Note: the PDK is modified. The flow below ran on ASAP7 with modified .lib files, in which the cells' delays, pin capacitances and power were randomly rescaled. The results are therefore not those of the original ASAP7. The other PDK files (.lef, .gds, wire RC) are unchanged.

## src/rtl/byte_mem_seq_pkg.sv

```systemverilog
// Shared encodings for the byte-serial memory sequencer: access size codes,
// FSM state enum and size helpers.
package byte_mem_seq_pkg;

  localparam logic [1:0] SZ_B = 2'd0;
  localparam logic [1:0] SZ_H = 2'd1;
  localparam logic [1:0] SZ_W = 2'd2;
  localparam logic [1:0] SZ_D = 2'd3;

  typedef enum logic [1:0] {
    ST_IDLE   = 2'd0,
    ST_ACCESS = 2'd1,
    ST_RESP   = 2'd2
  } state_t;

  // Limit a size code to the widest access the datapath can hold.
  function automatic logic [1:0] clamp_size(input logic [1:0] size,
                                            input logic [1:0] max_size);
    return (size > max_size) ? max_size : size;
  endfunction

  function automatic logic [3:0] size_to_nbytes(input logic [1:0] size);
    return 4'd1 << size;
  endfunction

endpackage

```

## src/rtl/byte_mem_seq_extend.sv

```systemverilog
// Combinational sign/zero extender for an assembled little-endian load value.
// The size input is expected to be already clamped to the datapath width.
module byte_mem_seq_extend
  import byte_mem_seq_pkg::*;
#(
  parameter int XLEN = 32
) (
  input  logic [XLEN-1:0] din,
  input  logic [1:0]      size,
  input  logic            is_signed,
  output logic [XLEN-1:0] dout
);

  logic [3:0]      nbytes;
  logic [6:0]      msb_pos;
  logic [XLEN-1:0] shifted;
  logic            fill;
  int              nbits;

  always_comb begin
    nbytes  = size_to_nbytes(size);
    msb_pos = {nbytes, 3'b000} - 7'd1;
    shifted = din >> msb_pos;
    fill    = is_signed & shifted[0];
    nbits   = 8 * int'(nbytes);
    for (int i = 0; i < XLEN; i++) begin
      dout[i] = (i < nbits) ? din[i] : fill;
    end
  end

endmodule

```

## src/rtl/byte_mem_sequencer.sv

```systemverilog
// Executes one 1/2/4/8-byte load/store as a little-endian run of byte accesses
// with wait states. Optional feature macro: MEM_ALIGN_CHK_EN (alignment/size error check).
module byte_mem_sequencer
  import byte_mem_seq_pkg::*;
#(
  parameter int XLEN   = 32,
  parameter int ADDR_W = 32
) (
  input  logic              clk,
  input  logic              reset,
  input  logic              req_valid,
  output logic              req_ready,
  input  logic              req_write,
  input  logic [1:0]        req_size,
  input  logic              req_signed,
  input  logic [ADDR_W-1:0] req_addr,
  input  logic [XLEN-1:0]   req_wdata,
  output logic              rsp_valid,
  output logic [XLEN-1:0]   rsp_rdata,
  output logic              rsp_err,
  output logic [ADDR_W-1:0] mem_addr,
  output logic              mem_re,
  output logic              mem_we,
  output logic [7:0]        mem_wdata,
  input  logic [7:0]        mem_rdata,
  input  logic              mem_ack,
  output state_t            dbg_state
);

  // Handshake: a request transfers on a rising edge where req_valid && req_ready;
  // req_ready is high only in IDLE. rsp_valid is a single-cycle pulse with no ready.

  localparam logic [1:0] MAX_SIZE = (XLEN == 64) ? SZ_D : SZ_W;

  state_t            state, state_nxt;
  logic [ADDR_W-1:0] base_q;
  logic [XLEN-1:0]   wdata_q;
  logic [XLEN-1:0]   asm_q;
  logic [1:0]        size_q;
  logic              write_q;
  logic              signed_q;
  logic              err_q;
  logic [2:0]        idx_q;
  logic [2:0]        last_q;

  logic              accept;
  logic              byte_done;
  logic              last_byte;
  logic              req_bad;
  logic [1:0]        acc_size;
  logic [3:0]        acc_nbytes;
  logic [XLEN-1:0]   ext_data;

  assign accept     = (state == ST_IDLE) && req_valid;
  assign byte_done  = (state == ST_ACCESS) && mem_ack;
  assign last_byte  = (idx_q == last_q);
  assign acc_size   = clamp_size(req_size, MAX_SIZE);
  assign acc_nbytes = size_to_nbytes(acc_size);
  assign dbg_state  = state;

`ifdef MEM_ALIGN_CHK_EN
  logic [3:0] raw_nbytes;
  assign raw_nbytes = size_to_nbytes(req_size);
  // Oversized or misaligned requests skip the memory and answer with an error.
  assign req_bad = (req_size > MAX_SIZE) ||
                   ((req_addr[2:0] & (raw_nbytes[2:0] - 3'd1)) != 3'd0);
`else
  assign req_bad = 1'b0;
`endif

  always_ff @(posedge clk or posedge reset) begin
    if (reset) state <= ST_IDLE;
    else       state <= state_nxt;
  end

  always_comb begin
    state_nxt = state;
    case (state)
      ST_IDLE:   if (req_valid) state_nxt = req_bad ? ST_RESP : ST_ACCESS;
      ST_ACCESS: if (mem_ack && last_byte) state_nxt = ST_RESP;
      ST_RESP:   state_nxt = ST_IDLE;
      default:   state_nxt = ST_IDLE;
    endcase
  end

  always_ff @(posedge clk or posedge reset) begin
    if (reset) begin
      base_q   <= '0;
      wdata_q  <= '0;
      asm_q    <= '0;
      size_q   <= SZ_B;
      write_q  <= 1'b0;
      signed_q <= 1'b0;
      err_q    <= 1'b0;
      idx_q    <= '0;
      last_q   <= '0;
    end else if (accept) begin
      base_q   <= req_addr;
      wdata_q  <= req_wdata;
      asm_q    <= '0;
      size_q   <= acc_size;
      write_q  <= req_write;
      signed_q <= req_signed;
      err_q    <= req_bad;
      idx_q    <= '0;
      last_q   <= 3'(acc_nbytes - 4'd1);
    end else if (byte_done) begin
      if (!write_q) asm_q <= asm_q | (XLEN'(mem_rdata) << {idx_q, 3'b000});
      if (!last_byte) idx_q <= idx_q + 3'd1;
    end
  end

  byte_mem_seq_extend #(
    .XLEN(XLEN)
  ) u_extend (
    .din      (asm_q),
    .size     (size_q),
    .is_signed(signed_q),
    .dout     (ext_data)
  );

  // Outputs decode from the registered state so an asynchronous reset drops them at once.
  always_comb begin
    req_ready = 1'b0;
    rsp_valid = 1'b0;
    rsp_rdata = '0;
    rsp_err   = 1'b0;
    mem_addr  = '0;
    mem_re    = 1'b0;
    mem_we    = 1'b0;
    mem_wdata = '0;
    case (state)
      ST_IDLE: req_ready = !reset;
      ST_ACCESS: begin
        mem_addr  = base_q + ADDR_W'(idx_q);
        mem_re    = !write_q;
        mem_we    = write_q;
        mem_wdata = 8'(wdata_q >> {idx_q, 3'b000});
      end
      ST_RESP: begin
        rsp_valid = 1'b1;
        rsp_rdata = (write_q || err_q) ? '0 : ext_data;
        rsp_err   = err_q;
      end
      default: ;
    endcase
  end

endmodule

```

## config.mk

```make
export PLATFORM = asap7
export DESIGN_NAME = byte_mem_sequencer
export DESIGN_NICKNAME = d
export VERILOG_FILES = /design/src/rtl/byte_mem_seq_pkg.sv /design/src/rtl/byte_mem_seq_extend.sv /design/src/rtl/byte_mem_sequencer.sv
export SDC_FILE = /design/constraint.sdc
export NUM_CORES = 1
export LEC_CHECK = 0
export ABC_AREA = 1
export BUFFER_PORTS_ARGS = -buffer_cell BUFx4_ASAP7_75t_R
export CELL_PAD_IN_SITES_DETAIL_PLACEMENT = 1
export CELL_PAD_IN_SITES_GLOBAL_PLACEMENT = 2
export CORE_UTILIZATION = 36
export CORNER = WC
export CTS_CLUSTER_DIAMETER = 40
export DETAILED_ROUTE_END_ITERATION = 12
export MAX_ROUTING_LAYER = M5
export PLACE_DENSITY_LB_ADDON = 0.1
export SLEW_MARGIN = 0
export SYNTH_ARGS = -nofsm -noshare
export SYNTH_HDL_FRONTEND = slang
export SYNTH_HIERARCHICAL = 1
export SYNTH_MINIMUM_KEEP_SIZE = 0
export SYNTH_SLANG_ARGS = --single-unit
export WC_NLDM_LIB_FILES = /design/modified/asap7sc7p5t_AO_RVT_SS_nldm_211120.lib /design/modified/asap7sc7p5t_INVBUF_RVT_SS_nldm_220122.lib /design/modified/asap7sc7p5t_OA_RVT_SS_nldm_211120.lib /design/modified/asap7sc7p5t_SIMPLE_RVT_SS_nldm_211120.lib /design/modified/asap7sc7p5t_SEQ_RVT_SS_nldm_220123.lib
```

## constraint.sdc

```tcl
# times in ps, capacitances in fF
create_clock -name clk -period 650 [get_ports clk]
set_clock_uncertainty 5 [all_clocks]
set_input_delay 32.5 -clock clk [delete_from_list [all_inputs] [get_ports clk]]
set_output_delay 32.5 -clock clk [all_outputs]
set_load 5 [all_outputs]
```

## asap7_excerpts/config.mk

```make
# From asap7/config.mk (excerpt)
# The design's config.mk overrides what is set with ?=.
export DONT_USE_CELLS          = *x1p*_ASAP7* *xp*_ASAP7*
export DONT_USE_CELLS          += SDF* ICG*
export MIN_ROUTING_LAYER       ?= M2
export MIN_CLK_ROUTING_LAYER   ?= M4
export MAX_ROUTING_LAYER       ?= M7
```

## asap7_excerpts/tech.lef

```lef
# From asap7/lef/asap7_tech_1x_201209.lef (excerpt)
LAYER M2
  TYPE ROUTING ;
  DIRECTION HORIZONTAL ;
  WIDTH 0.018 ;
  PITCH 0.045 0.036 ;
END M2
LAYER M3
  TYPE ROUTING ;
  DIRECTION VERTICAL ;
  PITCH 0.036 ;
  WIDTH 0.018 ;
END M3
LAYER M4
  TYPE ROUTING ;
  DIRECTION HORIZONTAL ;
  PITCH 0.048 ;
  WIDTH 0.024 ;
END M4
LAYER M5
  TYPE ROUTING ;
  DIRECTION VERTICAL ;
  PITCH 0.048 ;
  WIDTH 0.024 ;
END M5
LAYER M6
  TYPE ROUTING ;
  DIRECTION HORIZONTAL ;
  PITCH 0.064 ;
  WIDTH 0.032 ;
END M6
LAYER M7
  TYPE ROUTING ;
  DIRECTION VERTICAL ;
  PITCH 0.064 ;
  WIDTH 0.032 ;
  TYPE ROUTING ;
  DIRECTION VERTICAL ;
END M7
# From asap7/lef/asap7sc7p5t_28_R_1x_220121a.lef (excerpt)
SITE asap7sc7p5t
  CLASS CORE ;
  SIZE 0.054 BY 0.270 ;
END asap7sc7p5t
```

## asap7_excerpts/setRC.tcl

```tcl
# From asap7/setRC.tcl (excerpt)
# kohm/um and fF/um, for estimates until the routed wires are extracted.
set_layer_rc -layer M2 -resistance 4.62311E-02 -capacitance 1.84542E-01
set_layer_rc -layer M3 -resistance 3.63251E-02 -capacitance 1.53955E-01
set_layer_rc -layer M4 -resistance 2.03083E-02 -capacitance 1.89434E-01
set_layer_rc -layer M5 -resistance 1.93005E-02 -capacitance 1.71593E-01
set_layer_rc -layer M6 -resistance 1.18619E-02 -capacitance 1.76146E-01
set_layer_rc -layer M7 -resistance 1.25311E-02 -capacitance 1.47030E-01
set_wire_rc -signal -resistance 3.23151E-02 -capacitance 1.73323E-01
set_wire_rc -clock -resistance 5.13971E-02 -capacitance 1.44549E-01
```

## asap7_excerpts/modified/cells.lib

```liberty
/* Modified .lib (not the original ASAP7 values) */
/* Excerpt of the modified library that the flow read. It holds, for a selection of cell families,
   the type with the most total area after synthesis (run 1). It also covers part of the worst setup
   path after layout (run 1). Some of that path's arcs have their delay table, with only the index
   points near the path's slews and loads. Where several tables fit an arc's edges, the slowest sets
   its delay; tables that set no delay on this path are left out. The other tables are samples, cut
   to their first index points. All files have the units and conditions of the first. Other cells,
   attributes and tables are omitted. */
/* /design/modified/asap7sc7p5t_AO_RVT_SS_nldm_211120.lib (modified) */
library (asap7sc7p5t_AO_RVT_SS_nldm_211120) {
  delay_model : table_lookup;
  capacitive_load_unit (1,ff);
  leakage_power_unit : "1pW";
  time_unit : "1ps";
  voltage_unit : "1V";
  nom_voltage : 0.63;
  lu_table_template (delay_template_7x7_x1) {
    variable_1 : input_net_transition;
    variable_2 : total_output_net_capacitance;
  }
  power_lut_template (power_template_7x7_x1) {
    variable_1 : input_transition_time;
    variable_2 : total_output_net_capacitance;
  }
  cell (AOI21x1_ASAP7_75t_R) {
    area : 0.11664;
    leakage_power () {
      value : 3635.63;
    }
    pin (Y) {
      direction : output;
      function : "(!A1 * !B) + (!A2 * !B)";
      internal_power () {
        related_pin : "B";
        when : "(!A1 * !A2)";
        rise_power (power_template_7x7_x1) {
          index_1 ("5, 10, 20");
          index_2 ("0.36, 0.72, 1.44");
          values ( \
            "0.206672, 0.209202, 0.211664", \
            "0.20311, 0.204452, 0.207935", \
            "0.198999, 0.200321, 0.201859" \
          );
        }
      }
    }
    pin (A1) {
      direction : input;
      capacitance : 0.854443;
    }
    pin (A2) {
      direction : input;
      capacitance : 0.734842;
    }
    pin (B) {
      direction : input;
      capacitance : 0.88507;
    }
  }
  cell (AOI22x1_ASAP7_75t_R) {
    area : 0.1458;
    pin (Y) {
      direction : output;
      function : "(!A1 * !B1) + (!A1 * !B2) + (!A2 * !B1) + (!A2 * !B2)";
      timing () {
        related_pin : "A1";
        timing_sense : negative_unate;
        timing_type : combinational;
        when : "(A2 * !B1 * B2)";
        cell_rise (delay_template_7x7_x1) {
          index_1 ("20, 40, 80, 160");
          index_2 ("0.72, 1.44");
          values ( \
            "16.3645, 19.7297", \
            "20.7474, 24.6343", \
            "26.6482, 31.8504", \
            "34.3942, 41.2229" \
          );
        }
      }
    }
    pin (A1) {
      direction : input;
      capacitance : 0.819754;
    }
    pin (A2) {
      direction : input;
      capacitance : 0.931335;
    }
    pin (B1) {
      direction : input;
      capacitance : 0.747936;
    }
    pin (B2) {
      direction : input;
      capacitance : 0.861831;
    }
  }
}
/* /design/modified/asap7sc7p5t_INVBUF_RVT_SS_nldm_220122.lib (modified) */
library (asap7sc7p5t_INVBUF_RVT_SS_nldm_211120) {
  lu_table_template (delay_template_7x7_x1) {
    variable_1 : input_net_transition;
    variable_2 : total_output_net_capacitance;
  }
  cell (BUFx2_ASAP7_75t_R) {
    area : 0.0729;
    leakage_power () {
      value : 3847.24;
    }
    pin (Y) {
      direction : output;
      function : "A";
    }
    pin (A) {
      direction : input;
      capacitance : 0.491305;
    }
  }
  cell (BUFx4f_ASAP7_75t_R) {
    area : 0.11664;
    pin (Y) {
      direction : output;
      function : "A";
      timing () {
        related_pin : "A";
        timing_sense : positive_unate;
        timing_type : combinational;
        cell_rise (delay_template_7x7_x1) {
          index_1 ("20, 40, 80");
          index_2 ("5.76, 11.52, 23.04");
          values ( \
            "39.7815, 50.9934, 72.9126", \
            "47.6023, 58.8022, 80.7533", \
            "58.9637, 70.3324, 92.3885" \
          );
        }
      }
    }
    pin (A) {
      direction : input;
      capacitance : 0.920154;
    }
  }
  cell (INVx1_ASAP7_75t_R) {
    area : 0.04374;
    leakage_power () {
      value : 1223.38;
    }
    pin (Y) {
      direction : output;
      function : "!A";
      timing () {
        related_pin : "A";
        timing_sense : negative_unate;
        timing_type : combinational;
        cell_rise (delay_template_7x7_x1) {
          index_1 ("40, 80");
          index_2 ("1.44, 2.88, 5.76, 11.52");
          values ( \
            "21.7292, 29.8937, 44.8309, 74.534", \
            "29.1612, 40.4384, 57.1362, 86.9316" \
          );
        }
      }
    }
    pin (A) {
      direction : input;
      capacitance : 0.457225;
    }
  }
}
/* /design/modified/asap7sc7p5t_OA_RVT_SS_nldm_211120.lib (modified) */
library (asap7sc7p5t_OA_RVT_SS_nldm_211120) {
  lu_table_template (delay_template_7x7_x1) {
    variable_1 : input_net_transition;
    variable_2 : total_output_net_capacitance;
  }
  cell (OA22x2_ASAP7_75t_R) {
    area : 0.1458;
    leakage_power () {
      value : 4191.61;
    }
    pin (Y) {
      direction : output;
      function : "(A1 * B1) + (A1 * B2) + (A2 * B1) + (A2 * B2)";
      timing () {
        related_pin : "A1";
        timing_sense : positive_unate;
        timing_type : combinational;
        cell_rise (delay_template_7x7_x1) {
          index_1 ("5, 10");
          index_2 ("1.44, 2.88");
          values ( \
            "32.8624, 38.9256", \
            "34.4601, 40.5469" \
          );
        }
      }
    }
    pin (A1) {
      direction : input;
      capacitance : 0.414517;
    }
    pin (A2) {
      direction : input;
      capacitance : 0.4458;
    }
    pin (B1) {
      direction : input;
      capacitance : 0.377815;
    }
    pin (B2) {
      direction : input;
      capacitance : 0.420939;
    }
  }
}
/* /design/modified/asap7sc7p5t_SIMPLE_RVT_SS_nldm_211120.lib (modified) */
library (asap7sc7p5t_SIMPLE_RVT_SS_nldm_211120) {
  lu_table_template (delay_template_7x7_x1) {
    variable_1 : input_net_transition;
    variable_2 : total_output_net_capacitance;
  }
  power_lut_template (power_template_7x7_x1) {
    variable_1 : input_transition_time;
    variable_2 : total_output_net_capacitance;
  }
  cell (AND3x1_ASAP7_75t_R) {
    area : 0.08748;
    leakage_power () {
      value : 1718.89;
    }
    pin (Y) {
      direction : output;
      function : "(A * B * C)";
      timing () {
        related_pin : "C";
        timing_sense : positive_unate;
        timing_type : combinational;
        cell_fall (delay_template_7x7_x1) {
          index_1 ("10, 20");
          index_2 ("0.72, 1.44");
          values ( \
            "28.6986, 33.582", \
            "33.0694, 37.9456" \
          );
        }
      }
    }
    pin (A) {
      direction : input;
      capacitance : 0.460881;
    }
    pin (B) {
      direction : input;
      capacitance : 0.429352;
    }
    pin (C) {
      direction : input;
      capacitance : 0.428688;
    }
  }
  cell (FAx1_ASAP7_75t_R) {
    area : 0.20412;
    leakage_power () {
      value : 4311.11;
    }
    pin (CON) {
      direction : output;
      function : "(!A * !B) + (!A * !CI) + (!B * !CI)";
      timing () {
        related_pin : "A";
        timing_sense : negative_unate;
        timing_type : combinational;
        cell_rise (delay_template_7x7_x1) {
          index_1 ("5, 10, 20");
          index_2 ("0.72, 1.44, 2.88");
          values ( \
            "25.8314, 34.0952, 50.4838", \
            "27.3404, 35.6294, 52.0573", \
            "30.0056, 38.3241, 54.7366" \
          );
        }
      }
    }
    pin (SN) {
      direction : output;
      function : "(A * B * !CI) + (A * !B * CI) + (!A * B * CI) + (!A * !B * !CI)";
    }
    pin (A) {
      direction : input;
      capacitance : 1.49646;
    }
    pin (B) {
      direction : input;
      capacitance : 1.6374;
    }
    pin (CI) {
      direction : input;
      capacitance : 1.24253;
    }
  }
  cell (NAND2x1_ASAP7_75t_R) {
    area : 0.08748;
    leakage_power () {
      value : 2294.78;
    }
    pin (Y) {
      direction : output;
      function : "(!A) + (!B)";
      timing () {
        related_pin : "A";
        timing_sense : negative_unate;
        timing_type : combinational;
        cell_rise (delay_template_7x7_x1) {
          index_1 ("5, 10, 20");
          index_2 ("0.72, 1.44");
          values ( \
            "12.077, 15.9064", \
            "13.4035, 17.2658", \
            "16.2578, 20.0966" \
          );
        }
      }
    }
    pin (A) {
      direction : input;
      capacitance : 0.749168;
    }
    pin (B) {
      direction : input;
      capacitance : 0.7488;
    }
  }
  cell (NOR2x1_ASAP7_75t_R) {
    area : 0.08748;
    leakage_power () {
      value : 2339.88;
    }
    pin (Y) {
      direction : output;
      function : "(!A * !B)";
      timing () {
        related_pin : "A";
        timing_sense : negative_unate;
        timing_type : combinational;
        cell_rise (delay_template_7x7_x1) {
          index_1 ("5, 10, 20");
          index_2 ("0.72, 1.44");
          values ( \
            "11.7135, 15.6196", \
            "13.0845, 17.0196", \
            "15.4578, 19.4223" \
          );
        }
      }
      internal_power () {
        related_pin : "B";
        rise_power (power_template_7x7_x1) {
          index_1 ("5, 10");
          index_2 ("0.72, 1.44");
          values ( \
            "0.28292, 0.287037", \
            "0.275334, 0.280273" \
          );
        }
      }
    }
    pin (A) {
      direction : input;
      capacitance : 0.667546;
    }
    pin (B) {
      direction : input;
      capacitance : 0.678514;
    }
  }
  cell (OR3x1_ASAP7_75t_R) {
    area : 0.08748;
    leakage_power () {
      value : 1369.98;
    }
    pin (Y) {
      direction : output;
      function : "(A) + (B) + (C)";
      timing () {
        related_pin : "A";
        timing_sense : positive_unate;
        timing_type : combinational;
        cell_rise (delay_template_7x7_x1) {
          index_1 ("5, 10");
          index_2 ("0.72, 1.44, 2.88");
          values ( \
            "16.3632, 20.5085, 28.452", \
            "17.8466, 22.0124, 29.9932" \
          );
        }
      }
    }
    pin (A) {
      direction : input;
      capacitance : 0.411884;
    }
    pin (B) {
      direction : input;
      capacitance : 0.383177;
    }
    pin (C) {
      direction : input;
      capacitance : 0.383568;
    }
  }
  cell (TIEHIx1_ASAP7_75t_R) {
    area : 0.04374;
    leakage_power () {
      value : 2.27961;
    }
    pin (H) {
      direction : output;
      function : "1";
    }
  }
  cell (XOR2x2_ASAP7_75t_R) {
    area : 0.16038;
    leakage_power () {
      value : 6319.74;
    }
    pin (Y) {
      direction : output;
      function : "(A * !B) + (!A * B)";
      timing () {
        related_pin : "A";
        timing_sense : positive_unate;
        timing_type : combinational;
        when : "!B";
        cell_rise (delay_template_7x7_x1) {
          index_1 ("5, 10, 20");
          index_2 ("1.44, 2.88");
          values ( \
            "30.4528, 36.0815", \
            "31.7956, 37.4123", \
            "34.1087, 39.7252" \
          );
        }
      }
    }
    pin (A) {
      direction : input;
      capacitance : 0.652386;
    }
    pin (B) {
      direction : input;
      capacitance : 0.69389;
    }
  }
}
/* /design/modified/asap7sc7p5t_SEQ_RVT_SS_nldm_220123.lib (modified) */
library (asap7sc7p5t_SEQ_RVT_SS_nldm_220123) {
  lu_table_template (delay_template_7x7) {
    variable_1 : input_net_transition;
    variable_2 : total_output_net_capacitance;
  }
  power_lut_template (passive_power_template_7x1) {
    variable_1 : input_transition_time;
  }
  cell (DFFASRHQNx1_ASAP7_75t_R) {
    area : 0.37908;
    leakage_power () {
      value : 9250.14;
    }
    pin (QN) {
      direction : output;
      function : "IQN";
      timing () {
        related_pin : "CLK";
        timing_sense : non_unate;
        timing_type : rising_edge;
        cell_fall (delay_template_7x7) {
          index_1 ("40, 80, 160");
          index_2 ("1.44, 2.88");
          values ( \
            "122.561, 139.616", \
            "135.823, 152.88", \
            "154.621, 171.672" \
          );
        }
      }
    }
    pin (CLK) {
      direction : input;
      capacitance : 0.347186;
      internal_power () {
        when : "(!D * !RESETN * !SETN * !QN)";
        rise_power (passive_power_template_7x1) {
          index_1 ("5, 10");
          values ( \
            "0.284439, 0.282333" \
          );
        }
      }
    }
    pin (D) {
      direction : input;
      capacitance : 0.422249;
    }
    pin (RESETN) {
      direction : input;
      capacitance : 0.56322;
    }
    pin (SETN) {
      direction : input;
      capacitance : 0.821128;
    }
    ff (IQN,IQNN) {
      clear : "!SETN";
      clocked_on : "CLK";
      next_state : "!D";
      preset : "!RESETN";
    }
  }
}
```

The following results are with the modified .lib, not the original.
Use of the excerpt's cells after synthesis (run 1).
Cells by type: DFFASRHQNx1 (count 106, area of all instances 40.182 µm²); NOR2x1 (count 135, area of all instances 11.810 µm²); AOI21x1 (count 69, area of all instances 8.048 µm²); NAND2x1 (count 74, area of all instances 6.474 µm²); INVx1 (count 107, area of all instances 4.680 µm²); AND3x1 (count 38, area of all instances 3.324 µm²); BUFx2 (count 37, area of all instances 2.697 µm²); AOI22x1 (count 17, area of all instances 2.479 µm²); OR3x1 (count 23, area of all instances 2.012 µm²); OA22x2 (count 8, area of all instances 1.166 µm²); XOR2x2 (count 5, area of all instances 0.802 µm²); BUFx4f (count 2, area of all instances 0.233 µm²); FAx1 (count 1, area of all instances 0.204 µm²); TIEHIx1 (count 1, area of all instances 0.044 µm²); other types (21) (count 183, area of all instances 18.648 µm²); total (count 806, area of all instances 102.804 µm²).

Worst setup path after layout (run 1), arc by arc. Loads are pin plus wire capacitance. Wire resistance can move a delay away from a plain table lookup.

Path type: register to output. Launch clock arrival: 116.5 ps.

Arc by arc: DFFASRHQNx1 (timing arc CLK->QN, transitions rise->fall, input wire delay 0.0 ps, input transition 52.8 ps, load 2.01 fF, cell delay 133.5 ps, output arrival 250.1 ps); INVx1 (timing arc A->Y, transitions fall->rise, input wire delay 0.2 ps, input transition 62.1 ps, load 3.72 fF, cell delay 40.2 ps, output arrival 290.4 ps); BUFx4f (timing arc A->Y, transitions rise->rise, input wire delay 0.5 ps, input transition 54.6 ps, load 14.69 fF, cell delay 66.0 ps, output arrival 356.9 ps); AOI21x1 (timing arc B->Y, transitions rise->fall, input wire delay 0.6 ps, input transition 74.0 ps, load 2.41 fF, cell delay 27.6 ps, output arrival 385.0 ps); BUFx3 (timing arc A->Y, transitions fall->fall, input wire delay 0.2 ps, input transition 29.4 ps, load 14.34 fF, cell delay 64.3 ps, output arrival 449.5 ps); AOI22x1 (timing arc A1->Y, transitions fall->rise, input wire delay 5.1 ps, input transition 70.5 ps, load 0.52 fF, cell delay 23.9 ps, output arrival 478.5 ps); INVx1 (timing arc A->Y, transitions rise->fall, input wire delay 0.0 ps, input transition 28.7 ps, load 0.45 fF, cell delay 11.0 ps, output arrival 489.6 ps); AND3x1 (timing arc C->Y, transitions fall->fall, input wire delay 0.0 ps, input transition 10.1 ps, load 0.55 fF, cell delay 27.6 ps, output arrival 517.2 ps); BUFx4 (timing arc A->Y, transitions fall->fall, input wire delay 0.0 ps, input transition 19.7 ps, load 5.36 fF, cell delay 57.5 ps, output arrival 574.7 ps).

Arrival: 575.7 ps. Required time: 612.5 ps. Slack: 36.8 ps.

The following results are with the modified .lib, not the original.
==> impl_metrics.env, run 1 <==
export IMPL_seqPwrFrac=0.312
export IMPL_setup_viol=0
export IMPL_drt_pass1_iter_count=3
export IMPL_critPathArrivalTime_ps=576
export IMPL_drive_gt1_frac=0.368
export IMPL_p_comb_frac=0.608
export IMPL_worstMarginPinSlew_ps=254
export IMPL_wire_per_inst_um=1.94
export IMPL_die_area_um2=357
export IMPL_dp_cells=1141
export IMPL_min_from="mem_rdata[5]"
export IMPL_slew_headroom=0.207
export IMPL_min_path_cells=5
export IMPL_core_um2=282
export IMPL_synthTopCellsByArea="DFFASRHQNx1 39%, NOR2x1 11%, AOI21x1 7.8%, AO21x1 7.2%, NAND2x1 6.3%"
export IMPL_cts_root_buf="BUFx4"
export IMPL_ys_flop_type="DFFASRHQNx1"
export IMPL_power_internal_w=0.000788
export IMPL_htreeDepth=3
export IMPL_fin_crit_sh=0.943
export IMPL_p_sw_w=0.000446
export IMPL_drv_slew=0
export IMPL_cp_required_ps=613
export IMPL_postLayoutCoreUtil=0.504
export IMPL_crit_path_frequent_cell="INVx1"
export IMPL_num_nets_final=1340
export IMPL_cp_top_family="buffers and inverters"
export IMPL_cts_sinks=106
export IMPL_rows=62
export IMPL_area_growth_pct=38.2
export IMPL_hold_class="primary input to flip-flop"
export IMPL_ys_top_cells_by_count="135 x NOR2x1, 107 x INVx1, 106 x DFFASRHQNx1"
export IMPL_routed_wl_mm=2.69
export IMPL_leakagePower_nw=3050
export IMPL_wl_m4_um=166
export IMPL_final_cell_count_no_fill=1387
export IMPL_grt_max_degree=68
export IMPL_numPortBuffers=157
export IMPL_syn_avg_cell_area_um2=0.128
export IMPL_yosysMostFrequentCell="NOR2x1"
export IMPL_antenna_left=0
export IMPL_die_h_um=18.9
export IMPL_dp_hpwl_mm=1.88
export IMPL_wl_m3_mm=1.31
export IMPL_clock_latency_ps=116
export IMPL_min_to="asm_q[5]"
export IMPL_status="complete, no violations"
export IMPL_grt_use_total=0.120
export IMPL_yosys_warnings=33
export IMPL_cts_buffers=9
export IMPL_max_freq_mhz=1630
export IMPL_via_count=8508
export IMPL_ir_drop_v=0.00315
export IMPL_yosysUniqueCellTypes=35
export IMPL_synth_area_um2=103
export IMPL_synth_cells=806
export IMPL_crit_path_end_kind="output port"
export IMPL_clock_path_buffers=2
export IMPL_synth_yosys_seq_area_share=0.391
export IMPL_viasPerCell=6.13
export IMPL_antenna_cells=0
export IMPL_rr_startpoint="dbg_state[1]"
export IMPL_cts_tree="built"
export IMPL_initial_core_util=0.365
export IMPL_gp_congestion=0.578
export IMPL_wl_m2_mm=1.14
export IMPL_ios=159
export IMPL_min_period_ps=613
export IMPL_grt_ovfl_total=0
export IMPL_path_class="flip-flop to output port"
export IMPL_startpoint="size_q[1]"
export IMPL_reg2reg_to="wdata_q[12]"
export IMPL_tns_ps=0
export IMPL_setup_worst_path_start_class="flip-flop"
export IMPL_die_w_um=18.9
export IMPL_crit_chain="INVx1 > BUFx4f > AOI21x1 > BUFx3 > AOI22x1 > INVx1 > AND3x1 > BUFx4"
export IMPL_rsz0062_at_grt="no"
export IMPL_crit_fanout=16
export IMPL_cpPeakStageDelay_ps=134
export IMPL_grt_pass1_wl_mm=4.27
export IMPL_maxCapViolations=0
export IMPL_worst_path_buf_inv=5
export IMPL_grt_pass1_vias=8140
export IMPL_slowest_stage="DFFASRHQNx1"
export IMPL_synth_seq_cells=106
export IMPL_regToRegSetupSlack_ps=151
export IMPL_power_share_clock=0.081
export IMPL_yosys_area_top_type_share=0.391
export IMPL_hold_violations=0
export IMPL_r2r_cells=4
export IMPL_async_reset_ff_frac=1.00
export IMPL_synth_largest_area_cell="DFFASRHQNx1"
export IMPL_detail_route_iter0_violations=131
export IMPL_timing_hold_ws_ps=6.33
export IMPL_clkTransAtPathRegs_ps=59
export IMPL_power_density_mw_per_mm2=8710
export IMPL_netSwitchingFraction=0.360
export IMPL_drc=0
==> power groups by stage <==
stage / Sequential (W) / Clock [W] / Combinational, W
after CTS: 0.000387 / 0.000101 / 0.000748
final: 0.000386 / 0.0000998 / 0.000751
after floorplan: 0.000382 / 0 / 0.000528
after global routing: 0.000392 / 0.000106 / 0.000789
after global placement: 0.000394 / 0 / 0.000648
after detailed placement: 0.000394 / 0 / 0.000650
==> sequential cells by signal, summed over array words and instances (netlist names) <==
register and flops:
asm_q 32, base_q 32, dbg_state 2, idx_q 3
last_q 1, signed_q 1, size_q 2, wdata_q 32
write_q 1
==> worst reg2reg max path: cells and delay by family (launching register included) <==
family                 cells  stage delay, ps
AOI/OAI and AO/OA          1              53
DFF                        1             143
buffers and inverters      2             139
and+or+nand+nor            1             129
==> final cells by class <==
class	instances	area, µm²
clock buffer	10	1.18
clock inverter	5	1.02
fill	2136	140
inverter	123	5.66
multi-input combinational	510	51.3
sequential	106	40.2
tap	124	3.62
tie	107	4.68
timing repair buffer	402	34.4
==> per-stage QoR <==
step	setup WS [ps]	instance area (µm²)	total power (W)
4_1_cts	3.03	142	0.00124
2_1_floorplan	72.9	107	0.000910
6_report	36.8	142	0.00124
5_1_grt	2.60	142	0.00129
3_5_place_dp	136	123	0.00104
3_3_place_gp	140	123	0.00104
==> cell families after synthesis <==
| family | synth area share |
|---|---|
| DFF | 0.391 |
| and+or+nand+nor | 0.274 |
| other | 0.000851 |
| adders and majority gates | 0.00199 |
| buffers and inverters | 0.109 |
| xor gates and xnor gates | 0.00936 |
| AOI/OAI and AO/OA | 0.213 |
==> placed cells by master, fill, tap and decap left out, types with 2 or more instances in the layout <==
| cell type | Yosys | final |
|---|---|---|
| INVx6 | 0 | 2 |
| DFFASRHQNx1 | 106 | 106 |
| OAI21x1 | 7 | 7 |
| BUFx3 | 20 | 14 |
| BUFx4 | 0 | 166 |
| OA21x2 | 6 | 6 |
| NAND3x1 | 10 | 10 |
| XOR2x2 | 5 | 5 |
| NOR2x1 | 135 | 135 |
| BUFx6f | 4 | 4 |
| TIEHIx1 | 1 | 106 |
| AO32x1 | 7 | 7 |
| NOR3x1 | 11 | 11 |
| BUFx2 | 37 | 226 |
| AND3x1 | 38 | 38 |
| AND2x2 | 3 | 3 |
| AO21x1 | 85 | 85 |
| AOI21x1 | 69 | 69 |
| INVx2 | 16 | 17 |
| NOR2x2 | 4 | 4 |
| OA22x2 | 8 | 8 |
| NAND2x1 | 74 | 74 |
| AOI22x1 | 17 | 17 |
| OR3x1 | 23 | 23 |
| INVx1 | 107 | 105 |
==> worst max-delay path by stage <==
stage	slack, ps	cells after the start	to
after floorplan	73	2	req_ready
after global placement	140	9	mem_addr[7]
after detailed placement	136	10	mem_addr[10]
after CTS	3	8	rsp_rdata[22]
after global routing	3	12	mem_addr[10]
final	37	8	rsp_rdata[17]
==> metal layers <==
metal  vias up  share of wire  GRT usage
M2        4700           0.43      0.221
M6           0              0          -
M1        3355              -          -
M7           -              0          -
M4          95          0.062     0.0258
M5           0          0.026     0.0199
M3         358           0.49      0.184
==> what timing repair did <==
action                     in CTS  in global routing
setup endpoints to repair       2                 24
resized for setup               0                  1
setup buffers                   1                  4
hold buffers                  224                  2
hold endpoints to repair      145                  2
pin swaps                       0                  0
Power figures use the tool's default switching activity.
==> run 2, diff against run 1 <==
--- a/config.mk
+++ b/config.mk
@@ -9,6 +9,7 @@
 export BUFFER_PORTS_ARGS = -buffer_cell BUFx4_ASAP7_75t_R
 export CELL_PAD_IN_SITES_DETAIL_PLACEMENT = 1
 export CELL_PAD_IN_SITES_GLOBAL_PLACEMENT = 2
+export CORE_MARGIN = 1.5
 export CORE_UTILIZATION = 36
 export CORNER = WC
 export CTS_CLUSTER_DIAMETER = 40
The following results are with the modified .lib, not the original.
==> impl_metrics.env, run 2 (synthesized netlist as in run 1, its figures left out) <==
export IMPL_ios=159
export IMPL_cts_buffers=9
export IMPL_die_area_um2=396
export IMPL_tns_ps=0
export IMPL_viasPerCell=6.06
export IMPL_dp_hpwl_mm=1.97
export IMPL_antenna_left=0
export IMPL_cts_root_buf="BUFx4"
export IMPL_p_comb_frac=0.607
export IMPL_cp_required_ps=613
export IMPL_place_area_um2=123
export IMPL_cpPeakStageDelay_ps=138
export IMPL_area_growth_pct=37.7
export IMPL_via_count=8386
export IMPL_seqPwrFrac=0.313
export IMPL_setup_worst_path_start_class="flip-flop"
export IMPL_grt_use_total=0.110
export IMPL_drt_pass1_iter_count=4
export IMPL_clock_path_buffers=2
export IMPL_initial_core_util=0.365
export IMPL_final_cell_mix="226 x BUFx2, 166 x BUFx4, 135 x NOR2x1"
export IMPL_leakagePower_nw=3030
export IMPL_power_share_clock=0.079
export IMPL_htreeDepth=3
export IMPL_die_h_um=19.9
export IMPL_rsz0062_at_grt="no"
export IMPL_regToRegSetupSlack_ps=170
export IMPL_min_from="mem_rdata[5]"
export IMPL_min_to="asm_q[13]"
export IMPL_num_nets_final=1336
export IMPL_cts_tree="built"
export IMPL_crit_path_end_kind="output port"
export IMPL_antenna_cells=0
export IMPL_rows=62
export IMPL_wire_per_inst_um=1.97
export IMPL_cts_sinks=106
export IMPL_min_period_ps=605
export IMPL_drive_gt1_frac=0.366
export IMPL_status="complete, no violations"
export IMPL_regArea_um2=40.2
export IMPL_r2r_cells=4
export IMPL_min_path_cells=5
export IMPL_design_area_um2=142
export IMPL_slowest_stage="DFFASRHQNx1"
export IMPL_drv_slew=0
export IMPL_p_sw_w=0.000444
export IMPL_worstMarginPinSlew_ps=254
export IMPL_critPathArrivalTime_ps=568
export IMPL_grt_pass1_wl_mm=4.25
export IMPL_final_common_cell="BUFx2"
export IMPL_n_fill_cell=2081
export IMPL_power_internal_w=0.000783
export IMPL_power_density_mw_per_mm2=8680
export IMPL_multi_input_area_um2=51.3
export IMPL_routed_wl_mm=2.73
export IMPL_drc=0
export IMPL_max_freq_mhz=1650
export IMPL_numPortBuffers=157
export IMPL_maxCapViolations=0
export IMPL_clock_latency_ps=117
export IMPL_preCtsSetupSlack_ps=135
export IMPL_hold_class="primary input to flip-flop"
export IMPL_reg_top3="asm_q (32), base_q (32), wdata_q (32)"
export IMPL_crit_fanout=16
export IMPL_slew_headroom=0.206
export IMPL_core_um2=282
export IMPL_die_w_um=19.9
export IMPL_netSwitchingFraction=0.361
export IMPL_worst_slack_ps=44.5
export IMPL_grt_max_degree=90
export IMPL_clkTransAtPathRegs_ps=52
export IMPL_gp_congestion=0.571
export IMPL_detail_route_iter0_violations=118
export IMPL_grt_ovfl_total=0
export IMPL_path_class="flip-flop to output port"
export IMPL_reg2reg_to="base_q[10]"
export IMPL_total_power_w=0.00123
export IMPL_crit_chain="INVx1 > BUFx6f > NAND2x1 > INVx1 > OAI21x1 > NAND2x1 > AND3x1 > BUFx4"
export IMPL_grt_pass1_vias=8171
export IMPL_rr_startpoint="dbg_state[1]"
export IMPL_setup_viol=0
export IMPL_ir_drop_v=0.00356
export IMPL_hold_violations=0
export IMPL_fin_crit_sh=0.931
-- run 2: changes by cell type in the layout (fill, tap and decap cells not counted), sizes merged --
cell	before	now
BUF	412	408
-- run 2: critical path: cells and delay by family (launching register included) --
family | cells | cell delay [ps]
compound gates | 1 | 49
buf+inv | 4 | 174
simple gates | 3 | 86
flops | 1 | 138
-- run 2: through the flow --
step,hold WS [ps],instances,util
2_1_floorplan,21.2,911,-
3_3_place_gp,66.4,1139,0.435
3_5_place_dp,67.2,1139,0.435
4_1_cts,0.204,1378,0.500
5_1_grt,0.888,1383,0.502
6_report,4.62,1383,0.502
-- run 2: routing by layer --
metal	up-vias	part of all wire	global-route usage	routed length [µm]
M1	3347	-	-	-
M2	4596	0.42	0.199	1140
M3	353	0.47	0.169	1280
M4	90	0.077	0.0260	209
M5	0	0.038	0.0185	103
M6	0	0	-	0
M7	-	0	-	0
-- run 2: layout make-up --
type	instances	share of cell area
Inverter	123	0.0400
Timing Repair Buffer	398	0.240
Clock buffer	10	0.00834
Multi-Input combinational cell	510	0.362
Tap cell	124	0.0255
Sequential cell	106	0.284
Clock inverter	5	0.00690
Tie cell	107	0.0331
-- run 2: worst max-delay path by stage --
stage	startpoint	to
6_report	size_q[1]	rsp_rdata[11]
5_1_grt	base_q[0]	mem_addr[10]
4_1_cts	size_q[1]	rsp_rdata[16]
3_5_place_dp	idx_q[1]	mem_addr[7]
3_3_place_gp	idx_q[1]	mem_addr[7]
2_1_floorplan	reset	req_ready
-- run 2: power groups by stage --
stage	Sequential (W)	Clock (W)	Combinational, W
after CTS	0.000386	0.0000992	0.000747
after floorplan	0.000382	0	0.000528
after global routing	0.000391	0.000104	0.000784
after global placement	0.000393	0	0.000648
final	0.000385	0.0000976	0.000746
after detailed placement	0.000393	0	0.000650
-- run 2: what timing repair did --
item / in CTS / in global routing
resized for setup: 0 / 3
setup buffers: 1 / 2
endpoints found under the hold margin: 129 / 6
cloned: 0 / 0
hold buffers: 223 / 3
endpoints found under the setup margin: 3 / 24
==> run 3, diff against run 2 <==
--- a/config.mk
+++ b/config.mk
@@ -10,8 +10,9 @@
 export CELL_PAD_IN_SITES_DETAIL_PLACEMENT = 1
 export CELL_PAD_IN_SITES_GLOBAL_PLACEMENT = 2
 export CORE_MARGIN = 1.5
-export CORE_UTILIZATION = 36
+export CORE_UTILIZATION = 37
 export CORNER = WC
+export CTS_BUF_LIST = BUFx4_ASAP7_75t_R BUFx8_ASAP7_75t_R
 export CTS_CLUSTER_DIAMETER = 40
 export DETAILED_ROUTE_END_ITERATION = 12
 export MAX_ROUTING_LAYER = M5
The following results are with the modified .lib, not the original.
==> impl_metrics.env, run 3 (synthesized netlist as in run 1, its figures left out) <==
export IMPL_cts_resized=0
export IMPL_htreeDepth=3
export IMPL_drive_gt1_frac=0.366
export IMPL_hold_violations=0
export IMPL_grt_use_total=0.113
export IMPL_drt_pass1_iter_count=2
export IMPL_crit_path_end_kind="output port"
export IMPL_rsz0062_at_grt="no"
export IMPL_worstMarginPinSlew_ps=272
export IMPL_drv_slew=0
export IMPL_cts_setup_buffers=0
export IMPL_slew_headroom=0.150
export IMPL_routed_wl_mm=2.75
export IMPL_critPathArrivalTime_ps=579
export IMPL_drc=0
export IMPL_core_um2=274
export IMPL_rows=61
export IMPL_power_internal_w=0.000773
export IMPL_final_common_cell="BUFx2"
export IMPL_max_freq_mhz=1620
export IMPL_die_w_um=19.7
export IMPL_postLayoutCoreUtil=0.515
export IMPL_clkTransAtPathRegs_ps=56
export IMPL_wire_per_inst_um=1.99
export IMPL_r2r_cells=4
export IMPL_die_area_um2=387
export IMPL_dp_hpwl_mm=1.96
export IMPL_clock_latency_ps=117
export IMPL_power_density_mw_per_mm2=8650
export IMPL_reg_top3="asm_q (32), base_q (32), wdata_q (32)"
export IMPL_seqPwrFrac=0.318
export IMPL_cts_sinks=106
export IMPL_cts_buffers=9
export IMPL_num_nets_final=1335
export IMPL_min_path_cells=5
export IMPL_netSwitchingFraction=0.364
export IMPL_min_period_ps=617
export IMPL_area_growth_pct=37.2
export IMPL_ir_drop_v=0.00471
export IMPL_p_comb_frac=0.608
export IMPL_grt_max_degree=78
export IMPL_hold_buffers=226
export IMPL_n_fill_cell=2074
export IMPL_setup_viol=0
export IMPL_cts_tree="built"
export IMPL_clock_path_buffers=2
export IMPL_setup_worst_path_start_class="flip-flop"
export IMPL_via_count=8465
export IMPL_ios=159
export IMPL_numPortBuffers=157
export IMPL_power_share_clock=0.074
export IMPL_path_class="flip-flop to output port"
export IMPL_maxCapViolations=0
export IMPL_p_sw_w=0.000444
export IMPL_viasPerCell=6.13
export IMPL_antenna_left=0
export IMPL_final_cell_mix="227 x BUFx2, 166 x BUFx4, 135 x NOR2x1"
export IMPL_hold_class="primary input to flip-flop"
export IMPL_grt_pass1_wl_mm=4.32
export IMPL_fin_crit_sh=0.949
export IMPL_detail_route_iter0_violations=150
export IMPL_antenna_cells=0
export IMPL_cp_required_ps=613
export IMPL_initial_core_util=0.375
export IMPL_grt_ovfl_total=0
export IMPL_cts_root_buf="BUFx4"
export IMPL_leakagePower_nw=3020
export IMPL_crit_fanout=18
export IMPL_tns_ps=0
export IMPL_die_h_um=19.7
export IMPL_gp_congestion=0.577
export IMPL_status="complete, no violations"
export IMPL_grt_pass1_vias=8482
[run 3: metal layers]
metal / global-route usage / up-vias / wire (µm)
M2: 0.196 / 4678 / 1100
M3: 0.180 / 338 / 1370
M5: 0.0227 / 0 / 119
M6: - / 0 / 0
M4: 0.0217 / 104 / 154
M7: - / - / 0
M1: - / 3345 / -
[run 3: path summary, 6_finish.rpt]
check / to / from / slack, ps
worst max-delay path: rsp_rdata[24] / size_q[1] / 33
worst min-delay path: size_q[1] / req_size[1] / 9
worst max register to register: base_q[18] / dbg_state[0] / 161
worst min register to register: asm_q[31] / asm_q[31] / 82
max in group asynchronous: wdata_q[11] / reset / 517
min in group asynchronous: dbg_state[1] / reset / 32
[run 3: power groups by stage]
stage | Clock (W) | Combinational [W] | Sequential (W)
6_report | 0.0000902 | 0.000741 | 0.000388
5_1_grt | 0.0000965 | 0.000779 | 0.000394
4_1_cts | 0.0000921 | 0.000744 | 0.000389
3_5_place_dp | 0 | 0.000649 | 0.000395
3_3_place_gp | 0 | 0.000646 | 0.000394
2_1_floorplan | 0 | 0.000528 | 0.000382
[run 3: through the flow]
step           cells  worst slack, ps  total power (W)  area [µm²]  hold WS, ps
6_report        1380             33.3          0.00122         141         8.64
5_1_grt         1380             1.33          0.00127         141         1.60
4_1_cts         1379             30.2          0.00122         141        0.104
3_5_place_dp    1138              176          0.00104         123         68.1
3_3_place_gp    1138              182          0.00104         123         67.3
2_1_floorplan    911             72.9         0.000910         107         21.2
[run 3: layout make-up]
| type | instances | area [µm²] | share of cell area |
|---|---|---|---|
| tap | 122 | 3.56 | 0.0252 |
| multi-input combinational | 510 | 51.3 | 0.364 |
| clock buffer | 9 | 0.919 | 0.00651 |
| tie | 107 | 4.68 | 0.0332 |
| clock inverter | 6 | 0.889 | 0.00631 |
| sequential | 106 | 40.2 | 0.285 |
| inverter | 123 | 5.66 | 0.0401 |
| timing repair buffer | 397 | 33.9 | 0.240 |
[run 3: critical path, stage by stage (launching register included)]
cell	delay, ps
DFFASRHQNx1	137
INVx1	27
BUFx3	72
AOI21x1	27
BUFx3	65
AOI22x1	28
INVx2	10
AND3x1	27
BUFx4	58
